**config.mk**
```make
export PLATFORM = asap7
export DESIGN_NAME = mem_arbiter
export DESIGN_NICKNAME = d
export VERILOG_FILES = /design/src/rtl/mem_arbiter.sv
export SDC_FILE = /design/constraint.sdc
export NUM_CORES = 1
export LEC_CHECK = 0
export ABC_CLOCK_PERIOD_IN_PS = 172
export BUFFER_PORTS_ARGS = -buffer_cell BUFx2_ASAP7_75t_R
export CAP_MARGIN = 20
export CELL_PAD_IN_SITES_DETAIL_PLACEMENT = 1
export CELL_PAD_IN_SITES_GLOBAL_PLACEMENT = 2
export CORE_MARGIN = 3
export CORE_UTILIZATION = 29
export CORNER = BC
export DETAILED_ROUTE_END_ITERATION = 8
export PLACE_DENSITY = 0.89
export SETUP_SLACK_MARGIN = 30.0
export SLEW_MARGIN = 5
export SYNTH_ARGS = -nofsm -noshare
export SYNTH_HDL_FRONTEND = slang
export SYNTH_SLANG_ARGS = --single-unit
```
**constraint.sdc**
```tcl
# times in ps, capacitances in fF
create_clock -name clk -period 172 [get_ports clk]
set_clock_uncertainty 15 [all_clocks]
set_input_delay 8.6 -clock clk [delete_from_list [all_inputs] [get_ports clk]]
set_output_delay 8.6 -clock clk [all_outputs]
set_load 0.5 [all_outputs]
```
**src/rtl/mem_arbiter.sv**
```systemverilog
// Two-port arbiter/sequencer in front of the single-port data RAM: IDLE -> ACCESS -> RESP.
// Define MEM_ARB_FIXED_PRIO_EN for fixed priority (port 0 wins ties); default is round-robin.
module mem_arbiter #(
  parameter int AW = 10,
  parameter int DW = 10
) (
  input  logic          clk,
  input  logic          rst_n,
  input  logic          r0_req,
  input  logic          r0_we,
  input  logic [AW-1:0] r0_addr,
  input  logic [DW-1:0] r0_wdata,
  output logic          r0_gnt,
  output logic          r0_done,
  output logic [DW-1:0] r0_rdata,
  input  logic          r1_req,
  input  logic          r1_we,
  input  logic [AW-1:0] r1_addr,
  input  logic [DW-1:0] r1_wdata,
  output logic          r1_gnt,
  output logic          r1_done,
  output logic [DW-1:0] r1_rdata,
  output logic [AW-1:0] ram_addr,
  output logic [DW-1:0] ram_wdata,
  output logic [1:0]    ram_ldst_en,
  input  logic [DW-1:0] ram_rdata
);

  typedef enum logic [1:0] {
    IDLE   = 2'd0,
    ACCESS = 2'd1,
    RESP   = 2'd2
  } state_t;

  state_t        state_r;
  logic          win_r;
  logic          we_r;
  logic          any_req_s;
  logic          pick_s;
  logic          sel_we_s;
  logic [AW-1:0] sel_addr_s;
  logic [DW-1:0] sel_wdata_s;

`ifndef MEM_ARB_FIXED_PRIO_EN
  logic last_r;
`endif

  // Winner selection and request-field mux, consumed only when leaving IDLE
  always_comb begin
    any_req_s = r0_req | r1_req;
    pick_s    = 1'b0;
`ifdef MEM_ARB_FIXED_PRIO_EN
    if (r0_req) begin
      pick_s = 1'b0;
    end else begin
      pick_s = 1'b1;
    end
`else
    if (r0_req && r1_req) begin
      pick_s = ~last_r;
    end else if (r0_req) begin
      pick_s = 1'b0;
    end else begin
      pick_s = 1'b1;
    end
`endif
    if (pick_s) begin
      sel_we_s    = r1_we;
      sel_addr_s  = r1_addr;
      sel_wdata_s = r1_wdata;
    end else begin
      sel_we_s    = r0_we;
      sel_addr_s  = r0_addr;
      sel_wdata_s = r0_wdata;
    end
  end

`ifndef MEM_ARB_FIXED_PRIO_EN
  // Round-robin pointer: remembers the last served port, reset value favours port 0
  always_ff @(posedge clk or negedge rst_n) begin
    if (!rst_n) begin
      last_r <= 1'b1;
    end else if (state_r == RESP) begin
      last_r <= win_r;
    end else begin
      last_r <= last_r;
    end
  end
`endif

  // Sequencer FSM; every output is a register so nothing combinational leaks from rN_* inputs
  always_ff @(posedge clk or negedge rst_n) begin
    if (!rst_n) begin
      state_r     <= IDLE;
      win_r       <= 1'b0;
      we_r        <= 1'b0;
      ram_addr    <= {AW{1'b0}};
      ram_wdata   <= {DW{1'b0}};
      ram_ldst_en <= 2'd0;
      r0_gnt      <= 1'b0;
      r1_gnt      <= 1'b0;
      r0_done     <= 1'b0;
      r1_done     <= 1'b0;
      r0_rdata    <= {DW{1'b0}};
      r1_rdata    <= {DW{1'b0}};
    end else begin
      case (state_r)
        IDLE: begin
          if (any_req_s) begin
            state_r     <= ACCESS;
            win_r       <= pick_s;
            we_r        <= sel_we_s;
            ram_addr    <= sel_addr_s;
            ram_wdata   <= sel_wdata_s;
            ram_ldst_en <= sel_we_s ? 2'd3 : 2'd2;
            r0_gnt      <= ~pick_s;
            r1_gnt      <= pick_s;
          end else begin
            state_r <= IDLE;
          end
        end
        ACCESS: begin
          // Load data is captured at the edge that closes the RAM cycle
          state_r     <= RESP;
          ram_addr    <= {AW{1'b0}};
          ram_wdata   <= {DW{1'b0}};
          ram_ldst_en <= 2'd0;
          r0_gnt      <= 1'b0;
          r1_gnt      <= 1'b0;
          r0_done     <= ~win_r;
          r1_done     <= win_r;
          if (!we_r && win_r) begin
            r1_rdata <= ram_rdata;
          end else if (!we_r) begin
            r0_rdata <= ram_rdata;
          end else begin
            r0_rdata <= r0_rdata;
          end
        end
        RESP: begin
          state_r <= IDLE;
          r0_done <= 1'b0;
          r1_done <= 1'b0;
        end
        default: begin
          state_r     <= IDLE;
          ram_addr    <= {AW{1'b0}};
          ram_wdata   <= {DW{1'b0}};
          ram_ldst_en <= 2'd0;
          r0_gnt      <= 1'b0;
          r1_gnt      <= 1'b0;
          r0_done     <= 1'b0;
          r1_done     <= 1'b0;
        end
      endcase
    end
  end

endmodule

```
==> flow_summary_export.csv, run 1 <==
group,metric,value,unit
cts,tritoncts,"built",
pwr,power_density,40500,nW/um^2
timing,setup_ws,-3.79,ps
finish,layoutNonFillerInstCount,666,
die,ios,102,
die,start_util,30.4,%
yosys,post-synth-top-count-cell,"DFFASRHQNx1",
timing,clock.fmax,5690,MHz
die,fp.dieH,17.0,microns
cts,htreeDepth,2,
finish,layout-drive-gt1-share,61.2,%
cts,cts_root_buffer,"BUFx4",
finish,nets,644,
hold_path,hold_path_depth,5,
yosys,yosys_warnings,1,
yosys,synthTopCellsByArea,"DFFASRHQNx1, AO21x1, INVx1",
detailed_routing,highest_layer,"M5",
placement,port_buffers,101,
critical_path,cp_data_required_time,197,ps
timing,slew_violations,0,
timing,slew_headroom,73.9,%
detailed_routing,drc,0,
finish,final_util,55.5,%
critical_path,reg2reg_slack,-4,ps
critical_path,cp-start-kind,"flop",
detailed_routing,m3_length,777,microns
global_route,grt_pass1_wl,1950,microns
critical_path,cpMaxStageDelayCell,"DFFASRHQNx1",
cts,cts.clk_slew.worst_paths,22,ps
yosys,yosys-top-cells-count,"DFFASRHQNx1, INVx1, AO21x1, AND3x1, AO32x1",
yosys,syn_avg_cell_area,0.150,sq um
yosys,netlist_instances,233,
global_route,grt_max_degree,23,
detailed_routing,routed_via_density,5.68,
critical_path,path_cells,"BUFx6f > AND2x4 > OA211x2 > AO222x2",
detailed_routing,num_vias,3784,
yosys,yosys.area.top_type_share,55.3,%
die,core_area,115,sq um
global_route,grt_usage,5.44,%
timing,hold_viol,0,
timing,min_period,176,ps
finish,syn2layout_area_growth,82.4,%
die,die_x,17.0,microns
timing,worst_slew_pin_slew,83.6,ps
detailed_routing,dr.pass1.iters,4,
outcome,violations,"negative setup slack",
global_route,grt_pass1_vias,3357,
detailed_routing,ant_nets,0,
critical_path,reg2reg_to,"ram_wdata[3]",
outcome,outcome,"finished, violations left",
flow_run,cap_violations,0,
detailed_routing,m2_length,486,microns
die,die_area,288,sq um
hold_path,whs_endpoint,"ram_wdata[4]",
critical_path,critPathMaxFanout,8,
detailed_routing,wl_per_cell,2.32,microns
cts,clk_path_buf_depth,2,
pwr,leakage,32.6,nW
cts,cts.sinks,51,
yosys,ys.flop_type,"DFFASRHQNx1",
hold_path,min-delay-start,"r1_wdata[4]",
yosys,synthDistinctLibCells,27,
detailed_routing,dr_wl_m4,195,microns
yosys,synth_seq_area_share,55.3,%
yosys,ys_ff_latch,51,
timing,finalCritPeriodShare,102,%
yosys,synthArstFlopShare,100,%
detailed_routing,drt_iter0_markers,65,
critical_path,path_class,"reg2reg",
hold_path,hold_class,"in2reg",
finish,diodes,0,
critical_path,crit_arrival,201,ps
critical_path,reg2reg_depth,4,
placement,place_hpwl,861,microns
placement,dp.cells,463,
pwr,ir_worst_vdd,14000,uV
critical_path,critPathCaptureType,"flop",
critical_path,worst-path-buf-inv,1,
critical_path,max_stage_delay,54,ps
cts,numCtsBuffers,5,
critical_path,rr_startpoint,"state_r[1]",
yosys,netlist_area,34.9,sq um
yosys,yosysTopAreaCell,"DFFASRHQNx1",
die,rows,39,
timing,rsz0062_at_grt,"true",
placement,gp_congestion,0.532,
cts,clock_latency,44,ps
critical_path,path_delay_family,"compound AO/OA/AOI/OAI gates",
detailed_routing,drt-total-wl,1550,microns
timing,setup_viol,11,
global_route,grt_overflow,0,
## how the worst max path moves through the flow
stage	from	to	slack (ps)	depth (start not counted)
2_1_floorplan	state_r[1]	r1_rdata[0]	-3	5
3_3_place_gp	state_r[0]	ram_wdata[5]	4	3
6_report	state_r[1]	ram_wdata[3]	-4	4
5_1_grt	state_r[1]	ram_wdata[3]	-7	4
4_1_cts	state_r[1]	r1_rdata[6]	-0.5	5
3_5_place_dp	state_r[0]	r1_rdata[9]	2	4
## routing by layer
layer	vias to the layer above	track usage, %
M1	1435	-
M4	60	4.01
M3	225	10.5
M6	0	0
M7	-	0
M2	2064	10.0
M5	0	2.19
## worst register-to-register path: stages, from the launching register on
cell,delay [ps]
DFFASRHQNx1,54
BUFx6f,19
AND2x4,15
OA211x2,36
AO222x2,34
## final cells by class
cell class | count | area, sq um
fillers | 910 | 51.1
repair buffers | 308 | 24.1
flip-flops and latches | 51 | 19.3
multi-input cells | 118 | 12.6
inverters | 52 | 2.38
well taps | 78 | 2.27
tie cells | 51 | 2.23
clock buffers | 5 | 0.510
clock inverters | 2 | 0.160
repair inverters | 1 | 0.0729
## power breakdown
| group | internal (W) | switching, W |
|---|---|---|
| clock | 0.0000774 | 0.000148 |
| combinational | 0.000862 | 0.000636 |
| sequential | 0.000741 | 0.000119 |
## sequential cells by signal, summed over array words and instances (netlist names)
name,flops
r1_gnt,1
state_r,2
r1_done,1
r0_rdata,10
ram_ldst_en,2
r1_rdata,10
ram_wdata,10
r0_done,1
win_r,1
ram_addr,10
r0_gnt,1
we_r,1
last_r,1
## layout by cell type (no fill, tap or decap), drive strengths merged, types with 10 or more instances in the layout
master and count:
AO32 15, OA21 13, AO21 30, DFFASRHQN 51
BUF 313, INV 55, NAND2 15, TIEHI 51
NOR2 10, AND3 17
## cells by family (layout without fill, tap and decap cells)
kind of cell / count (synthesis) / in the layout / share of synthesized area, %
buf+inv: 65 / 368 / 10.7
other cells: 1 / 51 / 0.125
compound gates: 67 / 68 / 20.5
simple gates: 49 / 50 / 13.4
flops: 51 / 51 / 55.3
## stage by stage
stage	instance area (sq um)	power, W	worst slack (ps)	setup TNS, ps	hold WS (ps)
2_1_floorplan	37.4	0.00157	-3.49	-35.7	-32.2
3_3_place_gp	47.0	0.00195	3.88	0	8.94
3_5_place_dp	47.0	0.00197	1.64	0	9.10
4_1_cts	56.8	0.00236	-0.463	-1.17	-34.9
5_1_grt	63.7	0.00269	-6.81	-97.5	-0.581
6_report	63.7	0.00258	-3.79	-22.9	0.743
## what timing repair did
action,CTS,global route
hold endpoints to repair,96,21
hold buffers,102,60
pin swaps,21,13
setup buffers,6,21
resized for setup,25,18
setup endpoints to repair,47,70
cloned,6,1
(Power assumes the default switching activity.)
==> run 2, diff against run 1 <==
--- a/config.mk
+++ b/config.mk
@@ -14,7 +14,7 @@
 export CORE_UTILIZATION = 29
 export CORNER = BC
 export DETAILED_ROUTE_END_ITERATION = 8
-export PLACE_DENSITY = 0.89
+export PLACE_DENSITY_LB_ADDON = 0.1
 export SETUP_SLACK_MARGIN = 30.0
 export SLEW_MARGIN = 5
 export SYNTH_ARGS = -nofsm -noshare
==> flow_summary_export.csv, run 2 (same netlist as run 1, synthesis figures left out) <==
group,metric,value,unit
critical_path,reg2reg_depth,4,
global_route,grt_usage,4.97,%
detailed_routing,ant_nets,0,
timing,slew_violations,0,
timing,hold_viol,0,
cts,clock_latency,44,ps
placement,gp_congestion,0.529,
outcome,violations,"negative setup slack",
detailed_routing,num_vias,3594,
critical_path,worst-path-buf-inv,1,
cts,cts.sinks,51,
cts,numCtsBuffers,5,
detailed_routing,wl_per_cell,1.99,microns
placement,dp.cells,467,
global_route,grt_overflow,0,
outcome,outcome,"finished, violations left",
finish,layout-drive-gt1-share,62.2,%
die,ios,102,
timing,slew_headroom,82.0,%
detailed_routing,drc,0,
pwr,power_density,39900,nW/um^2
detailed_routing,routed_via_density,5.40,
die,die_area,288,sq um
die,start_util,30.4,%
detailed_routing,dr.pass1.iters,4,
hold_path,min-delay-start,"r0_wdata[1]",
timing,finalCritPeriodShare,102,%
cts,htreeDepth,2,
critical_path,cp_data_required_time,198,ps
critical_path,reg2reg_to,"ram_wdata[5]",
finish,final_cell_mix,"BUFx2, DFFASRHQNx1, TIEHIx1, INVx1, BUFx3",
critical_path,critPathMaxFanout,8,
global_route,grt_max_degree,24,
timing,setup_viol,12,
timing,holdWs,0.896,ps
timing,clock.fmax,5730,MHz
pwr,ir_worst_vdd,15200,uV
critical_path,reg2reg_slack,-3,ps
detailed_routing,drt-total-wl,1320,microns
global_route,grt_pass1_wl,1790,microns
timing,min_period,175,ps
critical_path,endpoint,"ram_wdata[5]",
critical_path,path_cells,"BUFx6f > AND2x4 > OA211x2 > AO222x2",
critical_path,cp.depth,4,
placement,port_buffers,101,
global_route,grt_pass1_vias,3340,
placement,place_hpwl,864,microns
placement,place_ws,1.25,ps
placement,placed_area,47.5,sq um
die,fp.dieH,17.0,microns
finish,layout_commonest_cell,"BUFx2",
finish,design_area,63.7,sq um
finish,diodes,0,
flow_run,cap_violations,0,
critical_path,cpMaxStageDelayCell,"DFFASRHQNx1",
pwr,leakage,32.6,nW
critical_path,crit_arrival,201,ps
die,die_x,17.0,microns
cts,cts_root_buffer,"BUFx4",
timing,setup_ws,-2.60,ps
hold_path,hold_class,"in2reg",
finish,layoutNonFillerInstCount,665,
detailed_routing,drt_iter0_markers,85,
cts,tritoncts,"built",
die,rows,39,
finish,nets,642,
critical_path,critPathLaunch,"state_r[0]",
timing,rsz0062_at_grt,"true",
critical_path,rr_startpoint,"state_r[0]",
cts,clk_path_buf_depth,2,
finish,fill_cells,913,
critical_path,max_stage_delay,54,ps
timing,worst_slew_pin_slew,57.4,ps
critical_path,path_delay_family,"compound AO/OA/AOI/OAI gates",
critical_path,path_class,"reg2reg",
critical_path,cp-start-kind,"flop",
die,core_area,115,sq um
cts,cts.clk_slew.worst_paths,23,ps
finish,syn2layout_area_growth,82.2,%
critical_path,critPathCaptureType,"flop",
-- run 2: cell types whose count changed in the layout (fill, tap and decap cells not counted), moves of 2 or more --
cell     change
NAND2x1      -9
NAND2x2      +8
BUFx6f       -4
BUFx2        +9
AND2x4       -2
BUFx3        -5
AND2x2       +2
NOR2x2       -3
NOR2x1       +3
-- run 2: cell type report --
cell class | instances | area, sq um | area share, %
multi-input cells | 116 | 12.6 | 19.9
well taps | 78 | 2.27 | 3.57
flip-flops and latches | 51 | 19.3 | 30.4
inverters | 52 | 2.36 | 3.71
repair buffers | 308 | 23.8 | 37.3
repair inverters | 1 | 0.0729 | 0.115
tie cells | 51 | 2.23 | 3.50
clock buffers | 7 | 0.919 | 1.44
clock inverters | 1 | 0.0729 | 0.115
-- run 2: what timing repair did --
action | CTS | global route
pin swaps | 13 | 2
resized for setup | 12 | 14
hold endpoints to repair | 96 | 20
cloned | 3 | 2
hold buffers | 101 | 64
setup buffers | 4 | 16
setup endpoints to repair | 47 | 66
-- run 2: worst register-to-register path, delay by kind of cell (launching register included) --
kind	cells	stage delay (ps)
DFF	1	54
AOI/OAI and AO/OA	2	68
buffers and inverters	1	19
and+or+nand+nor	1	15
-- run 2: routing by layer --
layer	global-route usage [%]	vias to the layer above	wire length (microns)
M7	0	-	0
M6	0	0	0
M5	2.63	0	102
M4	3.83	68	178
M3	9.36	191	618
M2	8.76	1906	422
M1	-	1429	-
-- run 2: power breakdown --
group / internal [W] / leakage, nW / total [W] / switching, W
registers: 0.000741 / 5.78 / 0.000854 / 0.000113
logic: 0.000813 / 26.1 / 0.00140 / 0.000589
clock network: 0.000139 / 0.810 / 0.000285 / 0.000146
total: 0.00169 / 32.6 / 0.00254 / 0.000849
-- run 2: metrics by stage --
| stage | power [W] | TNS, ps | util [%] |
|---|---|---|---|
| final | 0.00254 | -18.4 | 55.4 |
| after global routing | 0.00266 | -142 | 55.4 |
| after CTS | 0.00238 | -10.4 | 49.5 |
| after detailed placement | 0.00199 | 0 | 41.4 |
| after global placement | 0.00198 | 0 | 41.4 |
| after floorplan | 0.00157 | -35.7 | - |
-- run 2: worst min-delay path by stage --
stage                         to  slack (ps)  cells after the start
floorplan                 last_r         -32                      0
global placement     ram_addr[0]         0.7                      1
detailed placement   ram_addr[0]         0.4                      1
CTS                 ram_wdata[5]         -36                      2
global route        ram_wdata[1]         0.5                      5
finish              ram_wdata[1]         0.9                      5
==> run 3, diff against run 2 <==
--- a/config.mk
+++ b/config.mk
@@ -11,9 +11,11 @@
 export CELL_PAD_IN_SITES_DETAIL_PLACEMENT = 1
 export CELL_PAD_IN_SITES_GLOBAL_PLACEMENT = 2
 export CORE_MARGIN = 3
-export CORE_UTILIZATION = 29
+export CORE_UTILIZATION = 30
 export CORNER = BC
+export CTS_BUF_LIST = BUFx4_ASAP7_75t_R
 export DETAILED_ROUTE_END_ITERATION = 8
+export MAX_ROUTING_LAYER = M5
 export PLACE_DENSITY_LB_ADDON = 0.1
 export SETUP_SLACK_MARGIN = 30.0
 export SLEW_MARGIN = 5
==> flow_summary_export.csv, run 3 (same netlist as run 1, synthesis figures left out) <==
group,metric,value,unit
global_route,grt_overflow,0,
cts,tritoncts,"built",
detailed_routing,num_vias,3667,
outcome,outcome,"finished, violations left",
global_route,grt_max_degree,24,
placement,gp_congestion,0.570,
finish,layoutNonFillerInstCount,671,
timing,min_period,175,ps
global_route,grt_pass1_wl,1840,microns
detailed_routing,routed_via_density,5.46,
cts,cts_root_buffer,"BUFx4",
global_route,grt_pass1_vias,3314,
global_route,grt_usage,6.71,%
timing,slew_violations,0,
finish,layout_commonest_cell,"BUFx2",
pwr,power_density,39900,nW/um^2
die,die_area,282,sq um
pwr,ir_worst_vdd,12700,uV
timing,hold_viol,0,
timing,worst_slew_pin_slew,82.8,ps
cts,clk_path_buf_depth,2,
cts,clock_latency,44,ps
flow_run,cap_violations,0,
detailed_routing,wl_per_cell,2.04,microns
critical_path,path_class,"reg2reg",
cts,htreeDepth,2,
detailed_routing,ant_nets,0,
critical_path,cp_data_required_time,188,ps
finish,final_cell_mix,"BUFx2, DFFASRHQNx1, TIEHIx1, INVx1, BUFx3",
finish,layout-drive-gt1-share,62.1,%
detailed_routing,drc,0,
detailed_routing,m2_length,445,microns
critical_path,cpMaxStageDelayCell,"DFFASRHQNx1",
timing,setup_ws,-2.92,ps
critical_path,reg2reg_depth,5,
placement,place_hpwl,847,microns
placement,dp.cells,463,
die,ios,102,
timing,slew_headroom,74.1,%
die,fp.dieH,16.8,microns
die,start_util,30.9,%
critical_path,crit_arrival,191,ps
outcome,violations,"negative setup slack",
critical_path,critPathMaxFanout,7,
detailed_routing,drt_iter0_markers,54,
timing,finalCritPeriodShare,102,%
cts,cts.clk_slew.worst_paths,22,ps
detailed_routing,drt-total-wl,1370,microns
placement,placed_area,46.9,sq um
die,core_area,113,sq um
detailed_routing,highest_layer,"M5",
pwr,leakage,34.0,nW
finish,nets,648,
finish,syn2layout_area_growth,84.8,%
timing,setup_viol,16,
critical_path,path_cells,"BUFx3 > INVx2 > AND4x2 > BUFx6f > OA21x2",
critical_path,critPathCaptureType,"flop",
timing,fin_setup_tns,-16.6,ps
cts,numCtsBuffers,5,
detailed_routing,m3_length,687,microns
die,die_x,16.8,microns
hold_path,hold_class,"in2reg",
critical_path,max_stage_delay,50,ps
critical_path,cp-start-kind,"flop",
detailed_routing,dr_wl_m4,151,microns
finish,design_area,64.6,sq um
finish,diodes,0,
cts,cts.sinks,51,
placement,port_buffers,101,
die,rows,39,
timing,rsz0062_at_grt,"true",
detailed_routing,dr.pass1.iters,4,
hold_path,hold_path_depth,5,
timing,clock.fmax,5720,MHz
-- run 3: cell count changes in the layout (fill, tap and decap cells not counted) --
cell     previous run  this run
NAND2x1             3         9
NAND2x2            11         5
BUFx6f             11        16
NOR2x1              6         3
NOR2x2              4         7
AND2x2              2         0
AND2x4              1         3
BUFx12f             0         2
BUFx2             263       261
BUFx4f              0         2
INVx2               1         3
BUFx12              1         0
BUFx8               1         0
INVx4               1         0
-- run 3: path summary, 6_finish.rpt --
| path | end | slack (ps) | start |
|---|---|---|---|
| max | r0_rdata[0] | -3 | state_r[0] |
| min | ram_wdata[4] | 2 | r0_wdata[4] |
| max reg2reg | r0_rdata[0] | -3 | state_r[0] |
| min reg2reg | r0_gnt | 33 | r0_gnt |
| max in group asynchronous | last_r | 93 | rst_n |
| min in group asynchronous | r0_rdata[0] | 6 | rst_n |
-- run 3: final cells by class --
| cell class | count | area [sq um] |
|---|---|---|
| Fill cell | 916 | 48.6 |
| Timing Repair Buffer | 315 | 25.1 |
| Sequential cell | 51 | 19.3 |
| Multi-Input combinational cell | 116 | 12.6 |
| Inverter | 52 | 2.35 |
| Tap cell | 78 | 2.27 |
| Tie cell | 51 | 2.23 |
| Clock buffer | 5 | 0.510 |
| Clock inverter | 3 | 0.190 |
-- run 3: critical path: cells and delay by family, from the launching register on --
family                 cells  cell delay [ps]
flip-flops                 1               50
AND/OR/NAND/NOR            1               31
AO/OA/AOI/OAI              1               18
buffers and inverters      3               47
-- run 3: what timing repair did --
action                                  CTS  global route
setup buffers                            16            16
pin swaps                                15             6
hold buffers                            102            63
hold endpoints to repair                 97            21
endpoints found under the setup margin   46            64
gates resized for setup                  18            22
gates cloned                              2             1
-- run 3: per-stage QoR --
step / worst slack (ps) / hold WS [ps] / util [%] / power (W)
4_1_cts: -0.977 / -35.6 / 50.8 / 0.00236
2_1_floorplan: -3.49 / -32.2 / - / 0.00157
6_report: -2.92 / 1.69 / 57.1 / 0.00257
3_5_place_dp: -0.952 / 9.26 / 41.5 / 0.00195
3_3_place_gp: 2.63 / 9.06 / 41.5 / 0.00194
5_1_grt: -9.13 / 0.707 / 57.1 / 0.00268
-- run 3: report_power, final --
group	internal [W]	switching [W]	total, W
Combinational	0.000881	0.000608	0.00149
Clock	0.0000774	0.000149	0.000227
Sequential	0.000741	0.000117	0.000857
-- run 3: routing by layer --
metal  GRT usage (%)  vias to the layer above
M7                 -                        -
M6                 -                        0
M5              1.93                        0
M4              3.49                       71
M3              10.7                      186
M2              9.13                     1969
M1                 -                     1441
